## src/rtl/seq_detect_prog_if.sv

```systemverilog
// seq_detect_prog_if
// Bundles the serial data, configuration and result signals of the
// programmable sequence detector.
//   master : drives a/valid, cfg_* and cnt_clr; observes out, match_cnt, cfg_err
//   slave  : the detector side of the same signals
interface seq_detect_prog_if #(
   parameter int MAX_LEN = 8,
   parameter int LEN_W   = $clog2(MAX_LEN + 1),
   parameter int CNT_W   = 8
);
   logic               a;
   logic               valid;
   logic               cfg_we;
   logic [MAX_LEN-1:0] cfg_pattern;
   logic [LEN_W-1:0]   cfg_len;
   logic               cfg_overlap;
   logic               cnt_clr;
   logic               out;
   logic [CNT_W-1:0]   match_cnt;
   logic               cfg_err;

   modport master (
      output a, valid, cfg_we, cfg_pattern, cfg_len, cfg_overlap, cnt_clr,
      input  out, match_cnt, cfg_err
   );

   modport slave (
      input  a, valid, cfg_we, cfg_pattern, cfg_len, cfg_overlap, cnt_clr,
      output out, match_cnt, cfg_err
   );
endinterface

```

## src/rtl/seq_detect_prog.sv

```systemverilog
// seq_detect_prog
// Programmable serial bit-sequence detector. Matches the newest len bits of
// the received history against a runtime-loaded pattern, with overlapping or
// non-overlapping matching, valid qualification and a saturating match count.
// Reset configuration detects 10101 with overlap.
// Ports:
//   clk    : rising-edge clock
//   rst_n  : asynchronous active-low reset
//   bus    : seq_detect_prog_if.slave (a, valid, cfg_*, cnt_clr in;
//            out, match_cnt, cfg_err out, all registered)
module seq_detect_prog #(
   parameter int                 MAX_LEN     = 8,
   parameter int                 LEN_W       = $clog2(MAX_LEN + 1),
   parameter int                 CNT_W       = 8,
   parameter logic [MAX_LEN-1:0] RST_PATTERN = MAX_LEN'(5'b10101),
   parameter int                 RST_LEN     = 5,
   parameter bit                 RST_OVERLAP = 1'b1
) (
   input logic              clk,
   input logic              rst_n,
   seq_detect_prog_if.slave bus
);

   logic [MAX_LEN-1:0] hist;
   logic [LEN_W-1:0]   fill;
   logic [MAX_LEN-1:0] pat;
   logic [LEN_W-1:0]   len;
   logic               ovl;
   logic               out_q;
   logic [CNT_W-1:0]   cnt_q;
   logic               err_q;

   logic [MAX_LEN-1:0] mask;
   logic [MAX_LEN-1:0] nh;
   logic [LEN_W-1:0]   nf;
   logic               match;
   logic               cfg_ok;
   logic               sample;

   always_comb begin
      mask = '0;
      for (int i = 0; i < MAX_LEN; i++) begin
         mask[i] = (i < int'(len));
      end
      nh     = {hist[MAX_LEN-2:0], bus.a};
      // fill saturates so a long run never wraps back below len
      nf     = (int'(fill) >= MAX_LEN) ? fill : fill + 1'b1;
      // only the low len bits take part; higher pattern/history bits are ignored
      match  = (nf >= len) && (((nh ^ pat) & mask) == '0);
      cfg_ok = (bus.cfg_len != '0) && (int'(bus.cfg_len) <= MAX_LEN);
      sample = bus.valid && !bus.cfg_we;
   end

   always_ff @(posedge clk or negedge rst_n) begin
      if (!rst_n) begin
         hist  <= '0;
         fill  <= '0;
         pat   <= RST_PATTERN;
         len   <= LEN_W'(RST_LEN);
         ovl   <= RST_OVERLAP;
         out_q <= 1'b0;
         cnt_q <= '0;
         err_q <= 1'b0;
      end else begin
         out_q <= 1'b0;
         err_q <= 1'b0;
         if (bus.cfg_we) begin
            // the bit presented alongside a config write is always dropped
            if (cfg_ok) begin
               pat  <= bus.cfg_pattern;
               len  <= bus.cfg_len;
               ovl  <= bus.cfg_overlap;
               hist <= '0;
               fill <= '0;
            end else begin
               err_q <= 1'b1;
            end
         end else if (bus.valid) begin
            hist  <= nh;
            // non-overlapping: restart the fill count so the matched bits
            // cannot be reused by the next match
            fill  <= (!ovl && match) ? '0 : nf;
            out_q <= match;
         end

         if (bus.cnt_clr) begin
            cnt_q <= '0;
         end else if (sample && match && (cnt_q != '1)) begin
            cnt_q <= cnt_q + 1'b1;
         end
      end
   end

   assign bus.out       = out_q;
   assign bus.match_cnt = cnt_q;
   assign bus.cfg_err   = err_q;

endmodule

```

## src/flat_wrapper.sv

```systemverilog
// flat-port wrapper written by rule: the top's interface ports become plain ports
module seq_detect_prog_flat 
#(
   parameter int                 MAX_LEN     = 8,
   parameter int                 LEN_W       = $clog2(MAX_LEN + 1),
   parameter int                 CNT_W       = 8,
   parameter logic [MAX_LEN-1:0] RST_PATTERN = MAX_LEN'(5'b10101),
   parameter int                 RST_LEN     = 5,
   parameter bit                 RST_OVERLAP = 1'b1
)
  (clk, rst_n, bus_a, bus_valid, bus_cfg_we, bus_cfg_pattern, bus_cfg_len, bus_cfg_overlap, bus_cnt_clr, bus_out, bus_match_cnt, bus_cfg_err);
  seq_detect_prog_if #(.MAX_LEN(MAX_LEN), .LEN_W(LEN_W), .CNT_W(CNT_W)) bus_i ();
  input logic clk;
  input logic rst_n;
  input wire logic [$bits(bus_i.a)-1:0] bus_a;
  input wire logic [$bits(bus_i.valid)-1:0] bus_valid;
  input wire logic [$bits(bus_i.cfg_we)-1:0] bus_cfg_we;
  input wire logic [$bits(bus_i.cfg_pattern)-1:0] bus_cfg_pattern;
  input wire logic [$bits(bus_i.cfg_len)-1:0] bus_cfg_len;
  input wire logic [$bits(bus_i.cfg_overlap)-1:0] bus_cfg_overlap;
  input wire logic [$bits(bus_i.cnt_clr)-1:0] bus_cnt_clr;
  output wire logic [$bits(bus_i.out)-1:0] bus_out;
  output wire logic [$bits(bus_i.match_cnt)-1:0] bus_match_cnt;
  output wire logic [$bits(bus_i.cfg_err)-1:0] bus_cfg_err;
  assign bus_i.a = bus_a;
  assign bus_i.valid = bus_valid;
  assign bus_i.cfg_we = bus_cfg_we;
  assign bus_i.cfg_pattern = bus_cfg_pattern;
  assign bus_i.cfg_len = bus_cfg_len;
  assign bus_i.cfg_overlap = bus_cfg_overlap;
  assign bus_i.cnt_clr = bus_cnt_clr;
  assign bus_out = bus_i.out;
  assign bus_match_cnt = bus_i.match_cnt;
  assign bus_cfg_err = bus_i.cfg_err;
  seq_detect_prog #(.MAX_LEN(MAX_LEN), .LEN_W(LEN_W), .CNT_W(CNT_W), .RST_PATTERN(RST_PATTERN), .RST_LEN(RST_LEN), .RST_OVERLAP(RST_OVERLAP)) u_core (.clk(clk), .rst_n(rst_n), .bus(bus_i));
endmodule
```

## config.mk

```make
export PLATFORM = asap7
export DESIGN_NAME = seq_detect_prog_flat
export DESIGN_NICKNAME = d
export VERILOG_FILES = /design/src/rtl/seq_detect_prog_if.sv /design/src/rtl/seq_detect_prog.sv /design/src/flat_wrapper.sv
export SDC_FILE = /design/constraint.sdc
export NUM_CORES = 1
export LEC_CHECK = 0
export BUFFER_PORTS_ARGS = -buffer_cell BUFx2_ASAP7_75t_R
export CORE_AREA = 2 2 7.2 12.5
export CORNER = BC
export CTS_CLUSTER_DIAMETER = 20
export CTS_CLUSTER_SIZE = 30
export DETAILED_ROUTE_END_ITERATION = 12
export DIE_AREA = 0 0 9.2 14.5
export PLACE_DENSITY = 0.86
export SYNTH_ARGS = -nofsm -noshare
export SYNTH_HDL_FRONTEND = slang
export SYNTH_SLANG_ARGS = --single-unit
```

## constraint.sdc

```tcl
# times in ps, capacitances in fF
create_clock -name clk -period 250 [get_ports clk]
set_input_delay 25 -clock clk [delete_from_list [all_inputs] [get_ports clk]]
set_output_delay 25 -clock clk [all_outputs]
set_load 0.5 [all_outputs]
```

==> results of run 1 <==
layer usage:
metal / vias up / share of wire / wire length [um] / global-route usage
M1: 814 / - / - / -
M3: 113 / 0.55 / 303 / 0.118
M4: 19 / 0.086 / 47 / 0.0188
M5: 0 / 0.046 / 25 / 0.0220
M2: 1122 / 0.31 / 172 / 0.0937
M6: 0 / 0 / 0 / 0
M7: - / 0 / 0 / 0
metrics by stage:
step                total power, W   util  instances  hold slack, ps
floorplan                 0.000353      -        235          -0.792
global placement          0.000375  0.667        337            35.9
detailed placement        0.000378  0.667        337            35.6
CTS                       0.000493  0.694        356            1.38
global route              0.000514  0.698        358           0.290
finish                    0.000496  0.698        358            1.63
layout make-up:
cell class / instances / area [um^2]
Tap cell: 76 / 2.22
Inverter: 25 / 1.09
Multi-Input combinational cell: 132 / 14.7
Tie cell: 34 / 1.49
Fill cell: 263 / 15.9
Clock buffer: 5 / 0.365
Timing Repair Buffer: 49 / 3.76
Sequential cell: 34 / 12.9
Clock inverter: 3 / 0.248
registers in the layout (all words and copies together), names as in the netlist:
name / count
u_core.hist: 7
u_core.pat: 8
u_core.fill: 4
u_core.ovl: 1
u_core.len: 4
u_core.bus.match_cnt: 8
u_core.bus.out: 1
u_core.bus.cfg_err: 1
power by group through the flow:
| stage | combinational [W] | sequential (W) | clock, W |
|---|---|---|---|
| final | 0.000185 | 0.000197 | 0.000114 |
| after global routing | 0.000193 | 0.000198 | 0.000123 |
| after CTS | 0.000178 | 0.000200 | 0.000115 |
| after detailed placement | 0.000173 | 0.000205 | 0 |
| after global placement | 0.000172 | 0.000203 | 0 |
| after floorplan | 0.000161 | 0.000193 | 0 |
placed cells by master, fill, tap and decap left out, types with 2 or more instances in the layout:
cell | Yosys | final
AND2x2 | 7 | 7
AND3x1 | 8 | 8
AND4x1 | 2 | 2
AND4x2 | 2 | 2
AO21x1 | 21 | 21
AO221x1 | 3 | 3
AO31x2 | 3 | 3
AO33x2 | 2 | 2
AOI21x1 | 2 | 2
BUFx2 | 4 | 45
BUFx3 | 3 | 8
DFFASRHQNx1 | 34 | 34
INVx1 | 25 | 25
INVx3 | 0 | 2
NAND2x1 | 10 | 10
NOR2x1 | 13 | 13
OA211x2 | 7 | 7
OA21x2 | 7 | 7
OAI21x1 | 10 | 10
OR2x2 | 3 | 3
OR3x1 | 8 | 8
OR4x1 | 4 | 4
TIEHIx1 | 1 | 34
XNOR2x1 | 2 | 2
XNOR2x2 | 7 | 7
XOR2x2 | 2 | 2
kinds of logic after synthesis:
| kind of cell | Yosys count |
|---|---|
| buf+inv | 35 |
| xor+xnor | 11 |
| flops | 34 |
| other cells | 1 |
| simple gates | 61 |
| compound gates | 60 |
how the worst max path moves through the flow:
stage,from,endpoint,slack [ps],cells after the start
after floorplan,u_core.bus.match_cnt[0]$_DFFE_PN0P_,u_core.bus.match_cnt[2]$_DFFE_PN0P_,13,8
after detailed placement,u_core.fill[0]$_DFFE_PN0P_,u_core.bus.match_cnt[5]$_DFFE_PN0P_,10,7
final,u_core.bus.match_cnt[1]$_DFFE_PN0P_,u_core.bus.match_cnt[2]$_DFFE_PN0P_,8,7
after CTS,u_core.fill[0]$_DFFE_PN0P_,u_core.bus.match_cnt[5]$_DFFE_PN0P_,6,7
after global placement,u_core.fill[0]$_DFFE_PN0P_,u_core.bus.match_cnt[5]$_DFFE_PN0P_,14,7
after global routing,u_core.len[3]$_DFFE_PN0P_,u_core.bus.match_cnt[2]$_DFFE_PN0P_,3,8
critical path: cells and delay by family (launching register included):
family | cells | cell delay (ps)
flip-flops | 1 | 51
AND/OR/NAND/NOR | 4 | 109
AO/OA/AOI/OAI | 3 | 69
Yosys cell counts, drive strengths merged (8+ instances only):
cell type and number:
BUF 10, INV 25, NOR2 14, OAI21 10, DFFASRHQN 34, AO21 21
NAND2 10, AND3 9, OR3 8, XNOR2 9
what timing repair did:
action	4_1_cts	5_1_grt
hold buffers	11	1
setup endpoints to repair	0	3
setup buffers	0	1
hold endpoints to repair	11	3
==> out/metrics.cfg, run 1 <==
[run_status]
status=finished clean

[logic_synthesis]
async_flop_share=1.00
synth_xor_area_frac=0.0604
synth_cells=202
ys_types=36
yosysSeqAreaShare=0.434
synth_top_area_cell=DFFASRHQNx1
synthDominantCellAreaShare=0.434
synth_area_leaders=DFFASRHQNx1, AO21x1, OAI21x1, NOR2x1, XNOR2x2
synth_compound_area_frac=0.239
synth_area_per_cell_um2=0.147
synth-simple-area-share=0.195
synth-adder-area-share=0
yosys_warnings=1
synthesis.area_um2=29.7
synth-seq-cells=34
synth_ff_type=DFFASRHQNx1
synth_comb_area_leader=compound AO/OA/AOI/OAI gates

[grt]
grt_pass1_wl_um=920
gr-total-overflow=0
track_usage=0.0523
grt_max_degree=35
grt_pass1_vias=2050

[power]
seq_power_share=0.396
power.density_nw_per_um2=13500
swShare=0.380
cellLeakagePower_nw=17.5
p_int_w=0.000307
ir_drop_uv=5730
power.switching_w=0.000189
power_frac_clock=0.230
power_frac_comb=0.374

[worst_setup_path]
crit_type=reg2reg
critical-path-max-stage-delay_ps=51
crit_slowest_cell=DFFASRHQNx1
arrival_ps=272
required_ps=280
critPathCaptureType=register
path_cells=OR4x1, OR4x1, OA21x2, OA211x2, OA21x2, NAND3x2, AND3x2
reg2reg_depth=7
r2r_start=u_core.bus.match_cnt[1]$_DFFE_PN0P_
ff2ff_setup_slack_ps=8
critPathLaunchType=register
r2r-end=u_core.bus.match_cnt[2]$_DFFE_PN0P_
cp_max_fo=9

[die]
fp.coreArea_um2=52.6
initial_core_util=0.564
die_width_um=9.20
fp.dieH_um=14.5
io-pin-count=29
die_area_um2=133
rows=38

[worst_hold_path]
holdCritPathClass=in2reg
hold_path_startpoint=bus_cnt_clr
hold_path_end=u_core.bus.match_cnt[7]$_DFFE_PN0P_
hold_path_depth=3

[sta]
fin_crit_ps=242
tightest_slew_ps=118
setup_viol_count_final=0
clock-skew-final_ps=3.71
layout_setup_ws_ps=7.86
finalMaxSlewViolations=0
layout_worst_path_cycle_share=0.969
fmax_mhz=4130
rsz0062_at_grt=no
maxSlewHeadroom=0.630
hold_viol=0
fin_setup_tns_ps=0

[finish]
nets=300
syn_to_final_growth_pct=23.8
fin_area_um2=36.7
antenna_cells=0
final_layout_size_suffix_gt1_frac=0.365

[detailed_routing]
num_vias=2068
routed_wl_um=548
firstDrtPassIters=4
wl_per_cell_um=1.53
ant_nets=0
viasPerCell=5.78
drtIter0Drc=56
remaining_drc_errors=0

[place]
dp_hpwl_um=441
place_ws_ps=9.53
place_area_um2=35.1
portBuffers=28
gp_congestion=0.534

[clocking]
cts_tree=built
clkLatencyLatePin_ps=40
ctsResizeCount=0
clockRootBuffer=BUFx2
cts_buffer_depth=2
cts.sinks=34
htree_num_levels=2
cts_made_buffers=5
clkSlewWorstSetupHoldPaths_ps=26

[job]
maxCapViolCount=0

No activity file was read; power rests on OpenSTA's default activity.
==> run 2, diff against run 1 <==
Settings changed: GPL_TIMING_DRIVEN set to 0.
==> out/metrics.cfg, run 2 (synthesis results as in run 1) <==
[finish]
antenna_cells=0  ; unchanged
ff_latch_area_um2=12.9  ; unchanged
layout_commonest_cell=BUFx2
final_util=0.708  ; +0.0102
num-fill-cells=293  ; +11%
multiInputGateArea_um2=14.7  ; unchanged
syn_to_final_growth_pct=25.7
nets=303  ; +1.0%
final_cell_mix=BUFx2, DFFASRHQNx1, TIEHIx1
final_layout_size_suffix_gt1_frac=0.372  ; +0.00668

[power]
p_int_w=0.000348  ; +13%
ir_drop_uv=6510  ; +14%
power_frac_clock=0.278  ; +0.048
power.switching_w=0.000185  ; -2.0%
total_power_w=0.000533  ; +7.4%
cellLeakagePower_nw=18.1  ; +3.2%
power.density_nw_per_um2=14300  ; +5.9%
power_frac_comb=0.365  ; -0.009
swShare=0.347  ; -0.0332
seq_power_share=0.357  ; -0.039

[job]
maxCapViolCount=0  ; unchanged

[die]
fp.dieH_um=14.5  ; unchanged
die_area_um2=133  ; unchanged
io-pin-count=29  ; unchanged
rows=38  ; unchanged
die_width_um=9.20  ; unchanged
fp.coreArea_um2=52.6  ; unchanged
initial_core_util=0.564  ; unchanged

[detailed_routing]
remaining_drc_errors=0  ; unchanged
firstDrtPassIters=4  ; unchanged
wl_per_cell_um=1.52  ; -0.47%
ant_nets=0  ; unchanged
num_vias=2120  ; +2.5%
viasPerCell=5.87  ; +1.7%
routed_wl_um=550  ; +0.36%
drt-m2-wl_um=180  ; +4.7%
m3_length_um=301  ; -0.66%
wl_m4_um=49  ; +4.3%
drtIter0Drc=47  ; -16%

[grt]
grt_pass1_wl_um=934  ; +1.5%
grt_pass1_vias=2017  ; -1.6%
track_usage=0.0515  ; -0.000775
grt_max_degree=35  ; unchanged
gr-total-overflow=0  ; unchanged

[sta]
clock-skew-final_ps=3.11  ; -0.595 ps
fin_setup_tns_ps=0  ; unchanged
setup_viol_count_final=0  ; unchanged
tightest_slew_ps=128  ; +9.41 ps
maxSlewHeadroom=0.601  ; -0.0294
rsz0062_at_grt=no
fmax_mhz=4120  ; -0.29%
hold_viol=0  ; unchanged
layout_worst_path_cycle_share=0.971  ; +0.00280
fin_crit_ps=243  ; +0.699 ps
finalMaxSlewViolations=0  ; unchanged

[worst_setup_path]
cp_max_fo=9  ; unchanged
critPathLaunchType=register
arrival_ps=272  ; about the same
required_ps=279  ; about the same
crit_type=reg2reg
reg2reg_depth=8  ; +1
critical-path-max-stage-delay_ps=53  ; about the same
critPathCaptureType=register
crit_slowest_cell=DFFASRHQNx1
path_cells=OR4x1, OR4x1, OA21x2, OA211x2, OA21x2, BUFx6f, NAND3x2, AND3x2

[clocking]
cts_made_buffers=5  ; unchanged
clkLatencyLatePin_ps=39  ; about the same
clkSlewWorstSetupHoldPaths_ps=25  ; about the same
ctsResizeCount=0  ; unchanged
cts_tree=built
clockRootBuffer=BUFx2
htree_num_levels=2  ; unchanged
cts_buffer_depth=2  ; unchanged
cts.sinks=34  ; unchanged

[place]
gp_congestion=0.519  ; -2.8%
dp_hpwl_um=432  ; -1.9%
portBuffers=28  ; unchanged

[worst_hold_path]
holdCritPathClass=in2reg
hold_path_depth=3  ; unchanged

[run_status]
status=finished clean

## run 2: changes by cell type in the layout (fill, tap and decap cells not counted), sizes merged
cell,change
BUF,+5
INV,-2
## run 2: timing repair
action,CTS,global route
hold buffers,10,2
endpoints found under the setup margin,0,1
endpoints found under the hold margin,10,2
setup buffers,0,2
## run 2: metrics by stage
| step | setup slack [ps] | hold slack, ps | cell area, um^2 | std cells |
|---|---|---|---|---|
| floorplan | 13.2 | -0.792 | 31.1 | 235 |
| global placement | 4.72 | 36.0 | 35.4 | 339 |
| detailed placement | 3.81 | 36.2 | 35.4 | 339 |
| CTS | 1.72 | 0.323 | 37.0 | 357 |
| global route | 2.09 | 1.85 | 37.3 | 361 |
| finish | 7.16 | 4.34 | 37.3 | 361 |
## run 2: final cells by class
class	instances	share of cell area
buffer	10	0.0258
inverter	25	0.0293
sequential	34	0.346
tie	34	0.0399
clock inverter	1	0.00235
tap	76	0.0594
timing repair buffer	42	0.0829
clock buffer	7	0.0207
multi-input combinational	132	0.394
## run 2: path summary, 6_finish.rpt
kind / startpoint / slack [ps] / to
max: u_core.bus.match_cnt[0]$_DFFE_PN0P_ / 7 / u_core.bus.match_cnt[2]$_DFFE_PN0P_
min: bus_cnt_clr / 4 / u_core.bus.match_cnt[7]$_DFFE_PN0P_
max reg2reg: u_core.bus.match_cnt[0]$_DFFE_PN0P_ / 7 / u_core.bus.match_cnt[2]$_DFFE_PN0P_
min reg2reg: u_core.hist[4]$_DFFE_PN0P_ / 38 / u_core.hist[5]$_DFFE_PN0P_
max in group asynchronous: rst_n / 180 / u_core.pat[2]$_DFFE_PN1P_
min in group asynchronous: rst_n / 8 / u_core.fill[3]$_DFFE_PN0P_
## run 2: power by group through the flow
stage               clock [W]  combinational, W  sequential, W
detailed placement          0          0.000187       0.000195
global placement            0          0.000185       0.000195
finish               0.000148          0.000194       0.000190
floorplan                   0          0.000161       0.000193
global route         0.000156          0.000202       0.000192
CTS                  0.000150          0.000191       0.000190
## run 2: worst max-delay path: cells and delay by family (launching register included)
family,cells,cell delay (ps)
flops,1,52
simple gates,4,103
buf+inv,1,16
compound gates,3,58
## run 2: per-layer routing
layer	GRT usage	share of wire	vias to the layer above
M4	0.0212	0.089	20
M6	0	0	0
M1	-	-	820
M2	0.0961	0.33	1163
M7	0	0	-
M5	0.0185	0.035	0
M3	0.113	0.55	117
